`src/rtl/serial_cascade_comp.sv`:
```
// serial_cascade_comp: multi-cycle magnitude comparator for wide operands.
// Walks the captured operands MSB-chunk first, CHUNK bits per clock, and stops
// at the first unequal chunk. Emits a one-hot L/E/G triple (cascade source for
// a downstream comparator's aL/aE/aG inputs) together with a one-cycle done.
// Optional build macro: SERCMP_SIGNED_EN -- treats operands as two's complement
// by comparing the top chunk signed and all lower chunks unsigned.
module serial_cascade_comp #(
  parameter int N     = 16,
  parameter int CHUNK = 4
) (
  input  logic         clk,
  input  logic         rst_n,
  input  logic         start,
  input  logic [N-1:0] ain,
  input  logic [N-1:0] bin,
  output logic         busy,
  output logic         done,
  output logic         qL,
  output logic         qE,
  output logic         qG
);

  localparam int NCHUNK = N / CHUNK;
  localparam int IDXW   = (NCHUNK > 1) ? $clog2(NCHUNK) : 1;
  localparam logic [IDXW-1:0] IDX_TOP = IDXW'(NCHUNK - 1);

  localparam logic [0:0] S_IDLE = 1'b0;
  localparam logic [0:0] S_RUN  = 1'b1;

  logic [0:0]      state_q, state_d;
  logic [IDXW-1:0] idx_q, idx_d;
  logic            done_q, done_d;
  logic [2:0]      lge_q, lge_d;     // {L, E, G}; 000 means no result yet
  logic [N-1:0]    a_q, b_q;
  logic            accept;

  logic [N-1:0]     a_sh, b_sh;
  logic [CHUNK-1:0] a_chunk, b_chunk;
  logic [CHUNK-1:0] a_key, b_key;
  logic             chunk_lt, chunk_gt;

`ifdef SERCMP_SIGNED_EN
  // Flipping the sign bit maps two's complement order onto unsigned order.
  localparam logic [CHUNK-1:0] SIGN_MSK = CHUNK'(1) << (CHUNK - 1);
  logic is_top;
`endif

  // Select the chunk under test and form its ordering keys.
  always_comb begin
    a_sh    = a_q >> (CHUNK * int'(idx_q));
    b_sh    = b_q >> (CHUNK * int'(idx_q));
    a_chunk = a_sh[CHUNK-1:0];
    b_chunk = b_sh[CHUNK-1:0];
`ifdef SERCMP_SIGNED_EN
    is_top  = (idx_q == IDX_TOP);
    a_key   = is_top ? (a_chunk ^ SIGN_MSK) : a_chunk;
    b_key   = is_top ? (b_chunk ^ SIGN_MSK) : b_chunk;
`else
    a_key   = a_chunk;
    b_key   = b_chunk;
`endif
    chunk_lt = (a_key < b_key);
    chunk_gt = (a_key > b_key);
  end

  // Next-state logic: accept in IDLE, decide or step down in RUN.
  always_comb begin
    state_d = state_q;
    idx_d   = idx_q;
    done_d  = 1'b0;
    lge_d   = lge_q;
    accept  = 1'b0;
    case (state_q)
      S_IDLE: begin
        if (start) begin
          accept  = 1'b1;
          idx_d   = IDX_TOP;
          lge_d   = 3'b000;
          state_d = S_RUN;
        end
      end
      S_RUN: begin
        if (chunk_lt) begin
          lge_d   = 3'b100;
          done_d  = 1'b1;
          state_d = S_IDLE;
        end else if (chunk_gt) begin
          lge_d   = 3'b001;
          done_d  = 1'b1;
          state_d = S_IDLE;
        end else if (idx_q == '0) begin
          lge_d   = 3'b010;
          done_d  = 1'b1;
          state_d = S_IDLE;
        end else begin
          idx_d   = idx_q - 1'b1;
        end
      end
      default: state_d = S_IDLE;
    endcase
  end

  // Control state with asynchronous reset; reset aborts any run silently.
  always_ff @(posedge clk or negedge rst_n) begin
    if (!rst_n) begin
      state_q <= S_IDLE;
      idx_q   <= '0;
      done_q  <= 1'b0;
      lge_q   <= 3'b000;
    end else begin
      state_q <= state_d;
      idx_q   <= idx_d;
      done_q  <= done_d;
      lge_q   <= lge_d;
    end
  end

  // Operand capture; later input changes cannot disturb a running compare.
  always_ff @(posedge clk) begin
    if (accept) begin
      a_q <= ain;
      b_q <= bin;
    end
  end

  assign busy = (state_q == S_RUN);
  assign done = done_q;
  assign qL   = lge_q[2];
  assign qE   = lge_q[1];
  assign qG   = lge_q[0];

endmodule

```
`config.mk`:
```
export PLATFORM = ihp-sg13g2
export DESIGN_NAME = serial_cascade_comp
export DESIGN_NICKNAME = d
export VERILOG_FILES = /design/src/rtl/serial_cascade_comp.sv
export SDC_FILE = /design/constraint.sdc
export NUM_CORES = 1
export LEC_CHECK = 0
export BUFFER_PORTS_ARGS = -buffer_cell sg13g2_buf_2
export CAP_MARGIN = 20
export CORE_AREA = 20 20 127 130
export CTS_CLUSTER_DIAMETER = 60
export DETAILED_ROUTE_END_ITERATION = 10
export DIE_AREA = 0 0 147 150
export GPL_TIMING_DRIVEN = 0
export PLACE_DENSITY = 0.54
export SLEW_MARGIN = 20
export SYNTH_ARGS = -nofsm -noshare
export SYNTH_HDL_FRONTEND = slang
export SYNTH_SLANG_ARGS = --single-unit
```
`constraint.sdc`:
```
create_clock -name clk -period 3.1 [get_ports clk]
set_input_delay 0.465 -clock clk [delete_from_list [all_inputs] [get_ports clk]]
set_output_delay 0.465 -clock clk [all_outputs]
set_load 0.005 [all_outputs]
```
`ihp-sg13g2_excerpts/config.mk`:
```
# From ihp-sg13g2/config.mk (excerpt)
# A value set with ?= is a default, which the design's own settings replace.
export DONT_USE_CELLS += \
sg13g2_lgcp_1 \
sg13g2_sighold \
sg13g2_slgcp_1 \
sg13g2_dfrbp_2
export MIN_ROUTING_LAYER    ?= Metal2
export MAX_ROUTING_LAYER    ?= Metal5
```
`ihp-sg13g2_excerpts/tech.lef`:
```
# From ihp-sg13g2/lef/sg13g2_tech.lef (excerpt)
LAYER Metal2
  TYPE ROUTING ;
  DIRECTION VERTICAL ;
  PITCH 0.48 ;
  WIDTH 0.20 ;
END Metal2
LAYER Metal3
  TYPE ROUTING ;
  DIRECTION HORIZONTAL ;
  PITCH 0.42 ;
  WIDTH 0.20 ;
END Metal3
LAYER Metal4
  TYPE ROUTING ;
  DIRECTION VERTICAL ;
  PITCH 0.48 ;
  WIDTH 0.20 ;
END Metal4
LAYER Metal5
  TYPE ROUTING ;
  DIRECTION HORIZONTAL ;
  PITCH 0.42 ;
  WIDTH 0.20 ;
END Metal5
# From ihp-sg13g2/lef/sg13g2_stdcell.lef (excerpt)
SITE CoreSite
  CLASS CORE ;
  SIZE 0.48 BY 3.78 ;
END CoreSite
```
`ihp-sg13g2_excerpts/setRC.tcl`:
```
# From ihp-sg13g2/setRC.tcl (excerpt)
# kohm/um and pF/um, for estimates until the routed wires are extracted.
set_layer_rc -layer Metal2 -resistance 2.53519E-03 -capacitance 1.69121E-04
set_layer_rc -layer Metal3 -resistance 1.54329E-03 -capacitance 1.82832E-04
set_layer_rc -layer Metal4 -resistance 6.31424E-04 -capacitance 1.66454E-04
set_layer_rc -layer Metal5 -resistance 6.84051E-04 -capacitance 8.57431E-05
set_wire_rc -signal -resistance 2.07259E-03 -capacitance 1.73072E-04
set_wire_rc -clock -resistance 2.48603E-03 -capacitance 1.44812E-04
```
`ihp-sg13g2_excerpts/cells.lib`:
```
/* An excerpt, not the whole library; the values are those that the flow read. Cells: for some kinds
   of gate, the type with the most total area after synthesis of the first run. Some cells of the
   worst setup path after layout of the first run are included. Delay tables are given for some arcs
   of that path. Of an arc's conditions, only those that set its delay on the path are kept. Other
   cells, attributes and tables are omitted. */
/* ihp-sg13g2/lib/sg13g2_stdcell_typ_1p20V_25C.lib */
library (sg13g2_stdcell_typ_1p20V_25C) {
  delay_model : table_lookup;
  capacitive_load_unit (1,pf);
  leakage_power_unit : "1pW";
  time_unit : "1ns";
  voltage_unit : "1V";
  input_threshold_pct_fall : 50;
  input_threshold_pct_rise : 50;
  nom_temperature : 25;
  nom_voltage : 1.2;
  output_threshold_pct_fall : 50;
  output_threshold_pct_rise : 50;
  slew_lower_threshold_pct_fall : 20;
  slew_lower_threshold_pct_rise : 20;
  slew_upper_threshold_pct_fall : 80;
  slew_upper_threshold_pct_rise : 80;
  operating_conditions (sg13g2_stdcell_typ_1p20V_25C) {
    process : 1;
    temperature : 25;
    voltage : 1.2;
  }
  lu_table_template (TIMING_DELAY_7x7ds1) {
    variable_1 : input_net_transition;
    variable_2 : total_output_net_capacitance;
  }
  cell (sg13g2_buf_1) {
    area : 7.2576;
    pin (X) {
      direction : "output";
      function : "A";
      max_capacitance : 0.3;
      timing () {
        related_pin : "A";
        timing_sense : positive_unate;
        timing_type : combinational;
        cell_rise (TIMING_DELAY_7x7ds1) {
          index_1 ("0.0186, 0.0966, 0.174, 0.3294, 0.6408, 1.263, 2.5074");
          index_2 ("0.001, 0.0234, 0.039, 0.0648, 0.108, 0.18, 0.3");
          values ( \
            "0.0497009, 0.115315, 0.158891, 0.230819, 0.350969, 0.551218, 0.884669", \
            "0.0829743, 0.149228, 0.192875, 0.26469, 0.385024, 0.585176, 0.91895", \
            "0.103788, 0.170779, 0.214343, 0.286279, 0.406452, 0.606907, 0.940268", \
            "0.132908, 0.202704, 0.246186, 0.317797, 0.437829, 0.63809, 0.971759", \
            "0.172056, 0.249008, 0.292117, 0.363637, 0.483223, 0.683356, 1.01661", \
            "0.224761, 0.315172, 0.358203, 0.429152, 0.5489, 0.747993, 1.08054", \
            "0.295565, 0.406667, 0.45348, 0.525325, 0.64542, 0.845755, 1.1786" \
          );
        }
      }
    }
    pin (A) {
      direction : "input";
      capacitance : 0.00226339;
    }
  }
  cell (sg13g2_buf_16) {
    area : 45.36;
    cell_leakage_power : 1385.39;
    pin (X) {
      direction : "output";
      function : "A";
      max_capacitance : 4.8;
    }
    pin (A) {
      direction : "input";
      capacitance : 0.0170499;
    }
  }
  cell (sg13g2_dfrbpq_1) {
    area : 48.9888;
    cell_leakage_power : 510.516;
    pin (Q) {
      direction : "output";
      function : "IQ";
      max_capacitance : 0.3;
    }
    pin (CLK) {
      direction : "input";
      capacitance : 0.00276968;
    }
    pin (D) {
      direction : "input";
      capacitance : 0.00141962;
    }
    pin (RESET_B) {
      direction : "input";
      capacitance : 0.00508666;
    }
    ff (IQ,IQN) {
      clear : "RESET_B'";
      clocked_on : "CLK";
      next_state : "D";
    }
  }
  cell (sg13g2_mux2_1) {
    area : 18.144;
    cell_leakage_power : 246.339;
    pin (X) {
      direction : "output";
      function : "(!S*A0)+(S*A1)";
      max_capacitance : 0.3;
    }
    pin (A0) {
      direction : "input";
      capacitance : 0.00278055;
    }
    pin (A1) {
      direction : "input";
      capacitance : 0.00288461;
    }
    pin (S) {
      direction : "input";
      capacitance : 0.00505031;
    }
  }
  cell (sg13g2_nand2b_1) {
    area : 9.072;
    cell_leakage_power : 128.618;
    pin (Y) {
      direction : "output";
      function : "!(!A_N*B)";
      max_capacitance : 0.3;
    }
    pin (A_N) {
      direction : "input";
      capacitance : 0.00224218;
    }
    pin (B) {
      direction : "input";
      capacitance : 0.00302537;
    }
  }
  cell (sg13g2_nor4_2) {
    area : 21.7728;
    pin (Y) {
      direction : "output";
      function : "!(A+B+C+D)";
      max_capacitance : 0.6;
      timing () {
        related_pin : "C";
        timing_sense : negative_unate;
        timing_type : combinational;
        cell_rise (TIMING_DELAY_7x7ds1) {
          index_1 ("0.0186, 0.0966, 0.174, 0.3294, 0.6408, 1.263, 2.5074");
          index_2 ("0.001, 0.0468, 0.078, 0.1296, 0.216, 0.36, 0.6");
          values ( \
            "0.0914896, 0.366506, 0.550948, 0.855455, 1.36546, 2.2153, 3.6316", \
            "0.115165, 0.392629, 0.577629, 0.883228, 1.39341, 2.24354, 3.6603", \
            "0.13108, 0.416917, 0.602156, 0.908036, 1.41844, 2.26848, 3.6865", \
            "0.153907, 0.466131, 0.653109, 0.959166, 1.47017, 2.32141, 3.73868", \
            "0.184139, 0.555214, 0.753106, 1.06475, 1.57717, 2.42881, 3.84633", \
            "0.230443, 0.693614, 0.92144, 1.25852, 1.78741, 2.64101, 4.05772", \
            "0.308915, 0.898428, 1.17894, 1.57503, 2.16212, 3.05847, 4.48963" \
          );
        }
      }
    }
    pin (A) {
      direction : "input";
      capacitance : 0.00575888;
    }
    pin (B) {
      direction : "input";
      capacitance : 0.00571716;
    }
    pin (C) {
      direction : "input";
      capacitance : 0.00567206;
    }
    pin (D) {
      direction : "input";
      capacitance : 0.00553397;
    }
  }
  cell (sg13g2_xor2_1) {
    area : 14.5152;
    cell_leakage_power : 184.817;
    pin (X) {
      direction : "output";
      function : "(A^B)";
      max_capacitance : 0.3;
      timing () {
        related_pin : "B";
        timing_sense : positive_unate;
        timing_type : combinational;
        when : "!A";
        cell_fall (TIMING_DELAY_7x7ds1) {
          index_1 ("0.0186, 0.0966, 0.174, 0.3294, 0.6408, 1.263, 2.5074");
          index_2 ("0.001, 0.0234, 0.039, 0.0648, 0.108, 0.18, 0.3");
          values ( \
            "0.0809645, 0.141876, 0.177067, 0.234528, 0.330408, 0.490294, 0.756544", \
            "0.112178, 0.174534, 0.210026, 0.267472, 0.363279, 0.522967, 0.78912", \
            "0.133433, 0.197358, 0.233275, 0.290774, 0.386687, 0.546587, 0.812502", \
            "0.163567, 0.230612, 0.266597, 0.324382, 0.420676, 0.5805, 0.846538", \
            "0.203263, 0.277128, 0.313833, 0.37142, 0.467291, 0.6271, 0.893498", \
            "0.253888, 0.337879, 0.376417, 0.43392, 0.530161, 0.689753, 0.955462", \
            "0.313236, 0.417072, 0.460775, 0.52154, 0.618794, 0.779204, 1.04564" \
          );
        }
      }
    }
    pin (A) {
      direction : "input";
      capacitance : 0.00574527;
    }
    pin (B) {
      direction : "input";
      capacitance : 0.00513561;
    }
  }
}
```
The excerpt's cells in the synthesized netlist of the first run
{ "synth_cells_by_type": {"columns": ["lib_cell", "count", "area_um2"], "rows": [
  ["dfrbpq_1", 39, 1910.6],
  ["mux2_1", 32, 580.6],
  ["buf_16", 2, 90.7],
  ["xor2_1", 4, 58.1],
  ["nand2b_1", 6, 54.4],
  ["buf_1", 5, 36.3],
  ["nor4_2", 1, 21.8],
  ["other types (19)", 40, 596.9],
  ["all cells", 129, 3349.3]
]} }

Slew, load and delay along the final worst setup path of the first run
Loads are pin plus wire capacitance. Wire resistance can move a delay away from a plain table lookup.
{ "layout_launch": {"path_type": "flip-flop to flip-flop", "launch_clk_at_ns": 0.2223} }
{ "layout_arcs": {"columns": ["lib_cell", "arc", "edge_in_out", "input_wire_delay_ns", "input_slew_ns", "fanout", "load_cap_pF", "arc_delay_ns", "out_arrival_ns"], "rows": [
  ["dfrbpq_1", "CLK->Q", "rise->rise", 0.0000, 0.0388, 1, 0.0186, 0.2173, 0.4397],
  ["buf_16", "A->X", "rise->rise", 0.0002, 0.0831, 5, 0.0698, 0.1005, 0.5403],
  ["buf_16", "A->X", "rise->rise", 0.0012, 0.0329, 3, 0.0153, 0.0657, 0.6072],
  ["buf_1", "A->X", "rise->rise", 0.0001, 0.0185, 8, 0.0692, 0.2428, 0.8502],
  ["mux4_1", "S0->X", "rise->fall", 0.0004, 0.2852, 3, 0.0157, 0.3389, 1.1895],
  ["xor2_1", "B->X", "fall->fall", 0.0002, 0.0818, 1, 0.0070, 0.1230, 1.3127],
  ["nor4_2", "C->Y", "fall->rise", 0.0001, 0.0692, 5, 0.0251, 0.2524, 1.5653],
  ["nand2_2", "B->Y", "rise->fall", 0.0003, 0.2613, 6, 0.0267, 0.1644, 1.7300],
  ["nor3_1", "C->Y", "fall->rise", 0.0003, 0.1188, 1, 0.0036, 0.1094, 1.8398],
  ["a21o_1", "B1->X", "rise->rise", 0.0000, 0.0994, 1, 0.0021, 0.0910, 1.9308]
]} }
{ "layout_capture": {"arrival_time_ns": 1.9308, "t_required_ns": 3.2106, "slack_ns": 1.2798} }

==> results of run 1 <==
report_power, final:
part           switching (mW)  internal, mW
Clock                   0.112         0.107
Combinational           0.194         0.322
Sequential             0.0586         0.911
Total                   0.365          1.34
state kept, by name, indices dropped and copies added, names as in the netlist:
signal / flops
a_q: 16
b_q: 16
done: 1
idx_q: 2
lge_q: 3
busy: 1
worst max path at each step:
stage          cells after the start                 start  slack [ns]              endpoint
2_1_floorplan                      8  idx_q[0]$_DFFE_PN0P_        1.76  lge_q[2]$_DFFE_PN0P_
3_3_place_gp                       7  idx_q[1]$_DFFE_PN0P_        1.58  lge_q[1]$_DFFE_PN0P_
3_5_place_dp                       9  idx_q[0]$_DFFE_PN0P_        1.25  lge_q[1]$_DFFE_PN0P_
4_1_cts                            9  idx_q[0]$_DFFE_PN0P_        1.23  lge_q[1]$_DFFE_PN0P_
5_1_grt                            9  idx_q[0]$_DFFE_PN0P_        1.10  lge_q[1]$_DFFE_PN0P_
6_report                           9  idx_q[0]$_DFFE_PN0P_        1.28  lge_q[1]$_DFFE_PN0P_
cell families after synthesis:
group,synth area share [%]
xor+xnor,1.733
mux,26.44
compound gates,3.412
simple gates,6.771
buf+inv,4.388
other cells,0.2167
flops,57.04
worst max-delay path, cell delays in order, from the launching register on:
cell and delay, ns:
dfrbpq_1 0.22, buf_16 0.10, buf_16 0.07, buf_1 0.24, mux4_1 0.34, xor2_1 0.12
nor4_2 0.25, nand2_2 0.16, nor3_1 0.11, a21o_1 0.09
cells in the final DEF (no fill, tap or decap), types with 3 or more instances in the layout:
cell	count
buf_1	11
buf_2	40
buf_4	9
dfrbpq_1	39
inv_1	3
mux2_1	32
mux4_1	8
nand2_1	4
nand2b_1	6
nor2_1	4
o21ai_1	6
tiehi	32
xor2_1	4
area by class of cell:
class / count / area (um^2) / share of cell area, %
inverters: 2 / 10.89 / 0.2650
flip-flops and latches: 39 / 1911 / 46.51
multi-input cells: 79 / 1285 / 31.27
tie cells: 32 / 232.2 / 5.654
clock inverters: 1 / 5.443 / 0.1325
clock buffers: 9 / 130.6 / 3.180
repair buffers: 45 / 397.4 / 9.673
plain buffers: 8 / 136.1 / 3.313
per-stage QoR:
| stage | cell area (um^2) | setup WS, ns |
|---|---|---|
| 2_1_floorplan | 3574 | 1.758 |
| 3_3_place_gp | 3928 | 1.582 |
| 3_5_place_dp | 3972 | 1.252 |
| 4_1_cts | 4108 | 1.234 |
| 5_1_grt | 4108 | 1.101 |
| 6_report | 4108 | 1.280 |
metal layers:
metal	vias to the layer above	track usage [%]	part of all wire, %
Metal5	-	0	0
Metal4	0	0	0.98
Metal3	5	6.181	44
Metal2	483	10.29	55
Metal1	646	-	-
==> run_results.csv, run 1 <==
group,metric,value,unit
grt,grt_usage,3.981,%
cells_and_area,final_util,36.42,%
critical_path,path_class,"flip-flop to flip-flop",
detailed_routing,wl_per_cell,27.01,um
hold_path,hold_path_end,"lge_q[1]$_DFFE_PN0P_",
power,power.density,415.2,mW/mm^2
detailed_routing,wl_metal3,2543,um
synthesis,synth_top_area_share,57.04,%
critical_path,rr_startpoint,"idx_q[0]$_DFFE_PN0P_",
placed_design,place.gp.congestion,0.5066,
run_status,status,"finished, final reports clean",
detailed_routing,drtIter0Drc,28,
critical_path,crit_required,3.21,ns
cells_and_area,drive_gt1_share,24.65,%
timing,clock_skew,0.004125,ns
cells_and_area,antenna_cells,0,
timing,tightest_slew,0.2852,ns
clock_tree,path_clk_slew,0.04,ns
cells_and_area,fin_cells,215,
clock_tree,cts_buffers,9,
timing,slew_headroom,88.63,%
power,vdd_ir_drop_max,0.002690,V
timing,setup_violations,0,
floorplanning,die_w,147,um
floorplanning,start_util,29.70,%
critical_path,crit_arrival,1.93,ns
floorplanning,dieArea,0.02205,mm^2
hold_path,hold_start,"lge_q[1]$_DFFE_PN0P_",
clock_tree,holdBufCountCts,0,
power,power,1.706,mW
placed_design,numPortBuffers,39,
floorplanning,dieHeight,150,um
detailed_routing,drt.antenna.violating_nets,0,
timing,post-route-min-period,1.820,ns
cells_and_area,nFillCells,731,
grt,grt_pass1_vias,1313,
grt,globalRoute.totalOverflow,0,
timing,drv_fanout,0,
clock_tree,insertion_delay,0.23,ns
synthesis,synth-seq-cells,39,
floorplanning,core_area,0.01128,mm^2
grt,antenna_found_initial,0,
clock_tree,clock-sinks,39,
timing,finalMaxSlewViolations,0,
clock_tree,cts_htree_levels,3,
critical_path,crit_fanout,8,
cells_and_area,nets,251,
hold_path,hold_class,"flip-flop to flip-flop",
detailed_routing,wirelength,5808,um
synthesis,synth_ff_type,"dfrbpq_1",
grt,grt_start_max_net_pins,9,
timing,setup_tns,0,ns
floorplanning,rows,28,
hold_path,whs_path_depth,1,
placed_design,hpwl,4619,um
synthesis,synth.most_common_cell,"dfrbpq_1",
synthesis,yosys.area.top_type,"dfrbpq_1",
flow_run,cap_viol_max_count,0,
placed_design,numPlacedInstances,205,
synthesis,avgSynthCellArea,25.96,um^2
timing,rsz0062_at_grt,"no",
critical_path,reg2reg_slack,1.28,ns
synthesis,ys_types,26,
floorplanning,pin_count,40,
clock_tree,postCtsSetupBuffers,0,
synthesis,ys_top_cells_by_count,"dfrbpq_1 (39), mux2_1 (32), mux4_1 (8)",
detailed_routing,route.layer.metal2.wl,3207,um
synthesis,synth_seq_area_share,57.04,%
grt,grt_pass1_wl,9028,um
detailed_routing,vias,1134,
power,p_leak,465.5,nW
clock_tree,clock_path_buffers,2,
detailed_routing,drt_pass1_iterations,4,
cells_and_area,areaGrowthSynthToFinish,22.64,%
floorplanning,tap_cells,0,
clock_tree,ctsResizeCount,0,
synthesis,yosys_warnings,1,
critical_path,r2r_end,"lge_q[1]$_DFFE_PN0P_",
critical_path,rr_worst_depth,9,
synthesis,synth_area,0.003349,mm^2
critical_path,worstSetupEndpointType,"flip-flop",
synthesis,syn_inst,129,
clock_tree,cts-root-buf,"buf_4",
synthesis,synthTopCellsByArea,"dfrbpq_1 (57%), mux2_1 (17%), mux4_1 (9.1%), buf_16 (2.7%), xor2_1 (1.7%)",
timing,hold_violations,0,
timing,holdWs,0.3096,ns
clock_tree,cts_tree,"done",
detailed_routing,wl_metal4,57,um
timing,max_freq,549.4,MHz
timing,fin_crit_sh,58.72,%
detailed_routing,remaining_drc_errors,0,
detailed_routing,routed_via_density,5.274,
critical_path,crit_path_start_kind,"flip-flop",
Power figures use the tool's default switching activity.
==> run 2: changes to the inputs <==
- clock period: 3.1 -> 1.9 ns (I/O delays scaled with it)
==> run_results.csv, run 2 (synthesized netlist as in run 1, its figures left out) <==
group,metric,value,unit
detailed_routing,remaining_drc_errors,0,
floorplanning,dieHeight,150,um
clock_tree,clock-sinks,39,
grt,grt_usage,3.981,%
grt,antenna_found_initial,0,
timing,setup_violations,0,
timing,finalMaxSlewViolations,0,
floorplanning,tap_cells,0,
placed_design,place_ws,0.05152,ns
clock_tree,cts_htree_levels,3,
cells_and_area,multi_input_area,0.001285,mm^2
cells_and_area,most-common-layout-cells,"buf_2 (41), dfrbpq_1 (39), mux2_1 (32), tiehi (32), buf_1 (10)",
timing,slew_headroom,89.12,%
grt,globalRoute.totalOverflow,0,
timing,rsz0062_at_grt,"no",
timing,post-route-min-period,1.721,ns
timing,fin_crit_sh,90.58,%
cells_and_area,seq_area,0.001911,mm^2
detailed_routing,wirelength,5817,um
critical_path,crit_slowest_cell,"mux4_1",
power,power,2.789,mW
critical_path,path_class,"flip-flop to flip-flop",
floorplanning,die_w,147,um
hold_path,hold_class,"input port to flip-flop",
timing,fin_ws,0.1791,ns
flow_run,cap_viol_max_count,0,
critical_path,crit_fanout,8,
cells_and_area,nets,251,
detailed_routing,drt_pass1_iterations,3,
critical_path,cp_cell_sequence,"buf_16 > buf_16 > buf_2 > mux4_1 > xor2_1 > nor4_2 > nand2_2 > nor3_1 > a21o_1",
cells_and_area,layout_commonest_cell,"buf_2",
cells_and_area,drive_gt1_share,25.12,%
grt,grt_pass1_wl,9028,um
cells_and_area,largestRegisters,"a_q (16), b_q (16), lge_q (3)",
timing,clock_skew,0.004248,ns
grt,grt_start_max_net_pins,9,
critical_path,crit_path_start_kind,"flip-flop",
critical_path,crit_required,2.01,ns
clock_tree,cts_buffers,9,
floorplanning,rows,28,
clock_tree,cts-root-buf,"buf_4",
clock_tree,insertion_delay,0.23,ns
placed_design,numPortBuffers,39,
detailed_routing,drt.antenna.violating_nets,0,
timing,setup_tns,0,ns
floorplanning,pin_count,40,
floorplanning,start_util,29.70,%
clock_tree,clock_path_buffers,2,
critical_path,worstSetupEndpointType,"flip-flop",
power,power.density,678.6,mW/mm^2
detailed_routing,wl_per_cell,27.06,um
detailed_routing,routed_via_density,5.321,
power,vdd_ir_drop_max,0.004391,V
critical_path,crit_arrival,1.83,ns
power,p_leak,465.6,nW
detailed_routing,vias,1144,
placed_design,place.gp.congestion,0.5066,
clock_tree,path_clk_slew,0.04,ns
floorplanning,core_area,0.01128,mm^2
timing,hold_violations,0,
cells_and_area,nFillCells,730,
grt,grt_pass1_vias,1313,
placed_design,numPlacedInstances,205,
run_status,status,"finished, final reports clean",
floorplanning,dieArea,0.02205,mm^2
placed_design,hpwl,4619,um
timing,drv_fanout,0,
detailed_routing,drtIter0Drc,29,
clock_tree,cts_tree,"done",
timing,max_freq,581.1,MHz
cells_and_area,areaGrowthSynthToFinish,22.70,%
critical_path,cp_common_cell,"buf_16",
timing,tightest_slew,0.2728,ns
cells_and_area,antenna_cells,0,
critical_path,worst_path_largest_cell_delay,0.31,ns
timing,holdWs,0.2457,ns
cells_and_area,fin_cells,215,
[run 2: area by class of cell]
class / count / area share [%]
buffer: 8 / 3.311
clock inverter: 1 / 0.1325
timing repair buffer: 45 / 9.713
tie: 32 / 5.651
sequential: 39 / 46.49
multi-input combinational: 79 / 31.26
clock buffer: 9 / 3.179
inverter: 2 / 0.2649
[run 2: path summary, 6_finish.rpt]
check / from / depth (start not counted) / end / slack (ns)
hold reg to reg: lge_q[1]$_DFFE_PN0P_ / 1 / lge_q[1]$_DFFE_PN0P_ / 0.31
setup reg to reg: idx_q[0]$_DFFE_PN0P_ / 9 / lge_q[1]$_DFFE_PN0P_ / 0.18
min in group asynchronous: rst_n / 1 / lge_q[0]$_DFFE_PN0P_ / 0.29
setup / recovery: idx_q[0]$_DFFE_PN0P_ / 9 / lge_q[1]$_DFFE_PN0P_ / 0.18
max in group asynchronous: rst_n / 1 / idx_q[1]$_DFFE_PN0P_ / 1.58
hold / removal: bin[6] / 2 / b_q[6]$_DFFE_PP_ / 0.25
[run 2: power breakdown]
part / internal, mW / total [mW] / switching [mW]
Sequential: 1.49 / 1.58 / 0.0957
Clock: 0.175 / 0.359 / 0.184
Combinational: 0.526 / 0.846 / 0.320
[run 2: per-stage QoR]
stage / area, um^2 / utilization, %
floorplan: 3574 / -
global placement: 3928 / 34.83
detailed placement: 3972 / 35.22
CTS: 4108 / 36.42
global route: 4110 / 36.44
finish: 4110 / 36.44
[run 2: routing by layer]
layer | vias up | GRT usage, % | wire length [um]
Metal5 | - | 0 | 0
Metal4 | 0 | 0 | 24
Metal3 | 6 | 6.181 | 2525
Metal2 | 494 | 10.29 | 3267
Metal1 | 644 | - | -
[run 2: timing repair]
action	CTS	global route
gates resized for setup	0	1
setup buffers	0	0
hold buffers	0	0
endpoints found under the setup margin	0	5
[run 2: critical path, delay by kind of cell (launching register included)]
family / cells / cell delay [ns]
mux: 1 / 0.31
buf+inv: 3 / 0.33
compound gates: 1 / 0.09
simple gates: 3 / 0.54
flops: 1 / 0.22
xor+xnor: 1 / 0.12
==> run 3: changes to the inputs <==
- ABC_AREA: unset -> 1
- CORE_AREA: 20 20 127 130 -> 20 20 131 134
- DIE_AREA: 0 0 147 150 -> 0 0 151 154
==> run_results.csv, run 3 <==
group,metric,value,unit
run_status,status,"finished, final reports clean",
synthesis,yosys.area.top_type,"dfrbpq_1",
grt,antenna_found_initial,0,
floorplanning,dieHeight,154,um
synthesis,synth_seq_area_share,53.02,%
synthesis,synthMuxAreaShare,16.11,%
detailed_routing,wirelength,6469,um
detailed_routing,remaining_drc_errors,0,
synthesis,synth_xor_area_share,0,%
detailed_routing,wl_per_cell,22.46,um
clock_tree,cts_tree,"done",
critical_path,path_class,"flip-flop to flip-flop",
critical_path,crit_path_start_kind,"flip-flop",
synthesis,synth_simple_gate_area_share,24.02,%
power,vdd_ir_drop_max,0.008154,V
grt,globalRoute.totalOverflow,0,
timing,fin_ws,0.2364,ns
critical_path,critical-path-top-delay-family,"simple AND/OR/NAND/NOR gates",
cells_and_area,drive_gt1_share,23.61,%
cells_and_area,layout_commonest_cell,"nand2_1",
floorplanning,core_area,0.01210,mm^2
detailed_routing,drt_pass1_iterations,4,
critical_path,crit_start,"idx_q[0]$_DFFE_PN0P_",
critical_path,crit_slowest_cell,"dfrbpq_1",
critical_path,reg2reg_slack,0.24,ns
critical_path,worst_path_largest_cell_delay,0.23,ns
cells_and_area,antenna_cells,0,
detailed_routing,vias,1417,
hold_path,hold_class,"input port to flip-flop",
critical_path,crit_required,2.00,ns
timing,tightest_slew,0.2325,ns
clock_tree,cts-root-buf,"buf_4",
detailed_routing,drt.antenna.violating_nets,0,
cells_and_area,final_util,36.24,%
clock_tree,insertion_delay,0.23,ns
synthesis,synth_compound_area_share,1.511,%
placed_design,numPortBuffers,39,
cells_and_area,areaGrowthSynthToFinish,21.70,%
critical_path,crit_fanout,8,
critical_path,r2r_end,"idx_q[0]$_DFFE_PN0P_",
synthesis,synth.most_common_cell,"nand2_1",
synthesis,synthTopCellsByArea,"dfrbpq_1 (53%), mux2_1 (16%), nand2_1 (11%), nand3_1 (3.5%), nor2_1 (2.2%)",
timing,drv_fanout,0,
timing,slew_headroom,90.73,%
synthesis,syn_inst,199,
cells_and_area,multi_input_area,0.001501,mm^2
timing,post-route-min-period,1.664,ns
critical_path,crit_buf_inv,4,
timing,setup_violations,0,
critical_path,crit_arrival,1.76,ns
grt,grt_pass1_vias,1573,
clock_tree,clock-sinks,39,
critical_path,cp_common_cell,"nand2_2",
clock_tree,cts_htree_levels,3,
cells_and_area,seq_area,0.001911,mm^2
cells_and_area,largestRegisters,"a_q (16), b_q (16), lge_q (3)",
cells_and_area,nets,324,
grt,grt_usage,4.134,%
clock_tree,path_clk_slew,0.04,ns
timing,hold_violations,0,
synthesis,yosys_warnings,1,
clock_tree,clock_path_buffers,2,
synthesis,synth_ff_type,"dfrbpq_1",
critical_path,worst-path-stages,14,
synthesis,avgSynthCellArea,18.11,um^2
critical_path,rr_startpoint,"idx_q[0]$_DFFE_PN0P_",
synthesis,ys_types,23,
timing,setup_tns,0,ns
synthesis,ys_top_cells_by_count,"nand2_1 (56), dfrbpq_1 (39), mux2_1 (32)",
floorplanning,rows,29,
floorplanning,start_util,29.78,%
synthesis,synth_area,0.003603,mm^2
timing,finalMaxSlewViolations,0,
critical_path,worstSetupEndpointType,"flip-flop",
synthesis,synth_comb_area_leader,"simple AND/OR/NAND/NOR gates",
clock_tree,holdBufCountCts,0,
power,p_leak,500.9,nW
placed_design,place.gp.congestion,0.5026,
timing,clock_skew,0.003580,ns
floorplanning,tap_cells,0,
detailed_routing,drtIter0Drc,63,
critical_path,crit_end,"idx_q[0]$_DFFE_PN0P_",
grt,grt_pass1_wl,10050,um
critical_path,cp_cell_sequence,"buf_8 > buf_2 > buf_16 > buf_1 > nand2_2 > nand3_1 > nand2_1 > nand2_1 > nand3_1 > nor2b_2 > nand2_2 > nand2_2 > nand2_2 > o21ai_1",
critical_path,rr_worst_depth,14,
detailed_routing,routed_via_density,4.920,
grt,grt_start_max_net_pins,9,
power,power.density,752.0,mW/mm^2
cells_and_area,nFillCells,803,
floorplanning,pin_count,40,
timing,fin_crit_sh,87.56,%
placed_design,place_ws,0.1187,ns
synthesis,synth-seq-cells,39,
synthesis,synth_top_area_share,53.02,%
clock_tree,cts_buffers,9,
placed_design,hpwl,5364,um
timing,rsz0062_at_grt,"no",
floorplanning,die_w,151,um
timing,max_freq,601.1,MHz
flow_run,cap_viol_max_count,0,
floorplanning,dieArea,0.02325,mm^2
cells_and_area,most-common-layout-cells,"nand2_1 (56), buf_2 (41), dfrbpq_1 (39)",
placed_design,placed_area,0.004248,mm^2
cells_and_area,final_area,0.004385,mm^2
## run 3: cell types whose count changed after synthesis, moves of 3 or more
cell      before  now
nand2_1        4   56
mux4_1         8    0
nor2b_1        2    8
nor2_2         0    4
xor2_1         4    0
nand3_1        1   14
nand2_2        1    7
nor2_1         4   11
nand2b_1       6    3
## run 3: cell families (layout without fill, tap and decap cells)
| group | after synthesis | in the layout |
|---|---|---|
| and+or+nand+nor | 106 | 106 |
| DFF | 39 | 39 |
| muxes | 32 | 32 |
| buffers and inverters | 15 | 73 |
| AOI/OAI and AO/OA | 6 | 6 |
| other | 1 | 32 |
## run 3: worst min-delay path by stage
stage                                     from  depth (start not counted)  slack (ns)                   end
after global routing                    bin[3]                          2        0.22      b_q[3]$_DFFE_PP_
after global placement    lge_q[2]$_DFFE_PN0P_                          2        0.28  lge_q[2]$_DFFE_PN0P_
final                                   bin[7]                          2        0.25      b_q[7]$_DFFE_PP_
after CTS                               bin[7]                          2        0.23      b_q[7]$_DFFE_PP_
after detailed placement  lge_q[1]$_DFFE_PN0P_                          2        0.28  lge_q[1]$_DFFE_PN0P_
after floorplan           lge_q[0]$_DFFE_PN0P_                          2        0.28  lge_q[0]$_DFFE_PN0P_
## run 3: per-stage QoR
| step | power [mW] | cells | hold slack, ns |
|---|---|---|---|
| floorplan | 2.655 | 230 | 0.2779 |
| global placement | 2.931 | 269 | 0.2832 |
| detailed placement | 2.977 | 278 | 0.2847 |
| CTS | 3.338 | 288 | 0.2302 |
| global route | 3.522 | 288 | 0.2185 |
| finish | 3.298 | 288 | 0.2464 |
## run 3: where the power goes
part / switching (mW) / internal, mW
logic: 0.589 / 0.602
registers: 0.143 / 1.61
clock network: 0.178 / 0.175
## run 3: routing by layer
layer | wire length, um | track usage [%] | up-vias
Metal2 | 3432 | 9.807 | 581
Metal1 | - | - | 826
Metal3 | 2987 | 6.981 | 10
Metal5 | 0 | 0 | -
Metal4 | 49 | 0 | 0
## run 3: what timing repair did
item,in CTS,in global routing
setup buffers,0,0
resized for setup,0,1
setup endpoints to repair,0,5
## run 3: cell type report
class | count | area share (%)
multi-input cells | 144 | 34.22
tie cells | 32 | 5.296
flip-flops and latches | 39 | 43.57
plain buffers | 9 | 3.310
repair buffers | 48 | 9.599
clock buffers | 9 | 2.979
clock inverters | 1 | 0.1241
inverters | 6 | 0.9102
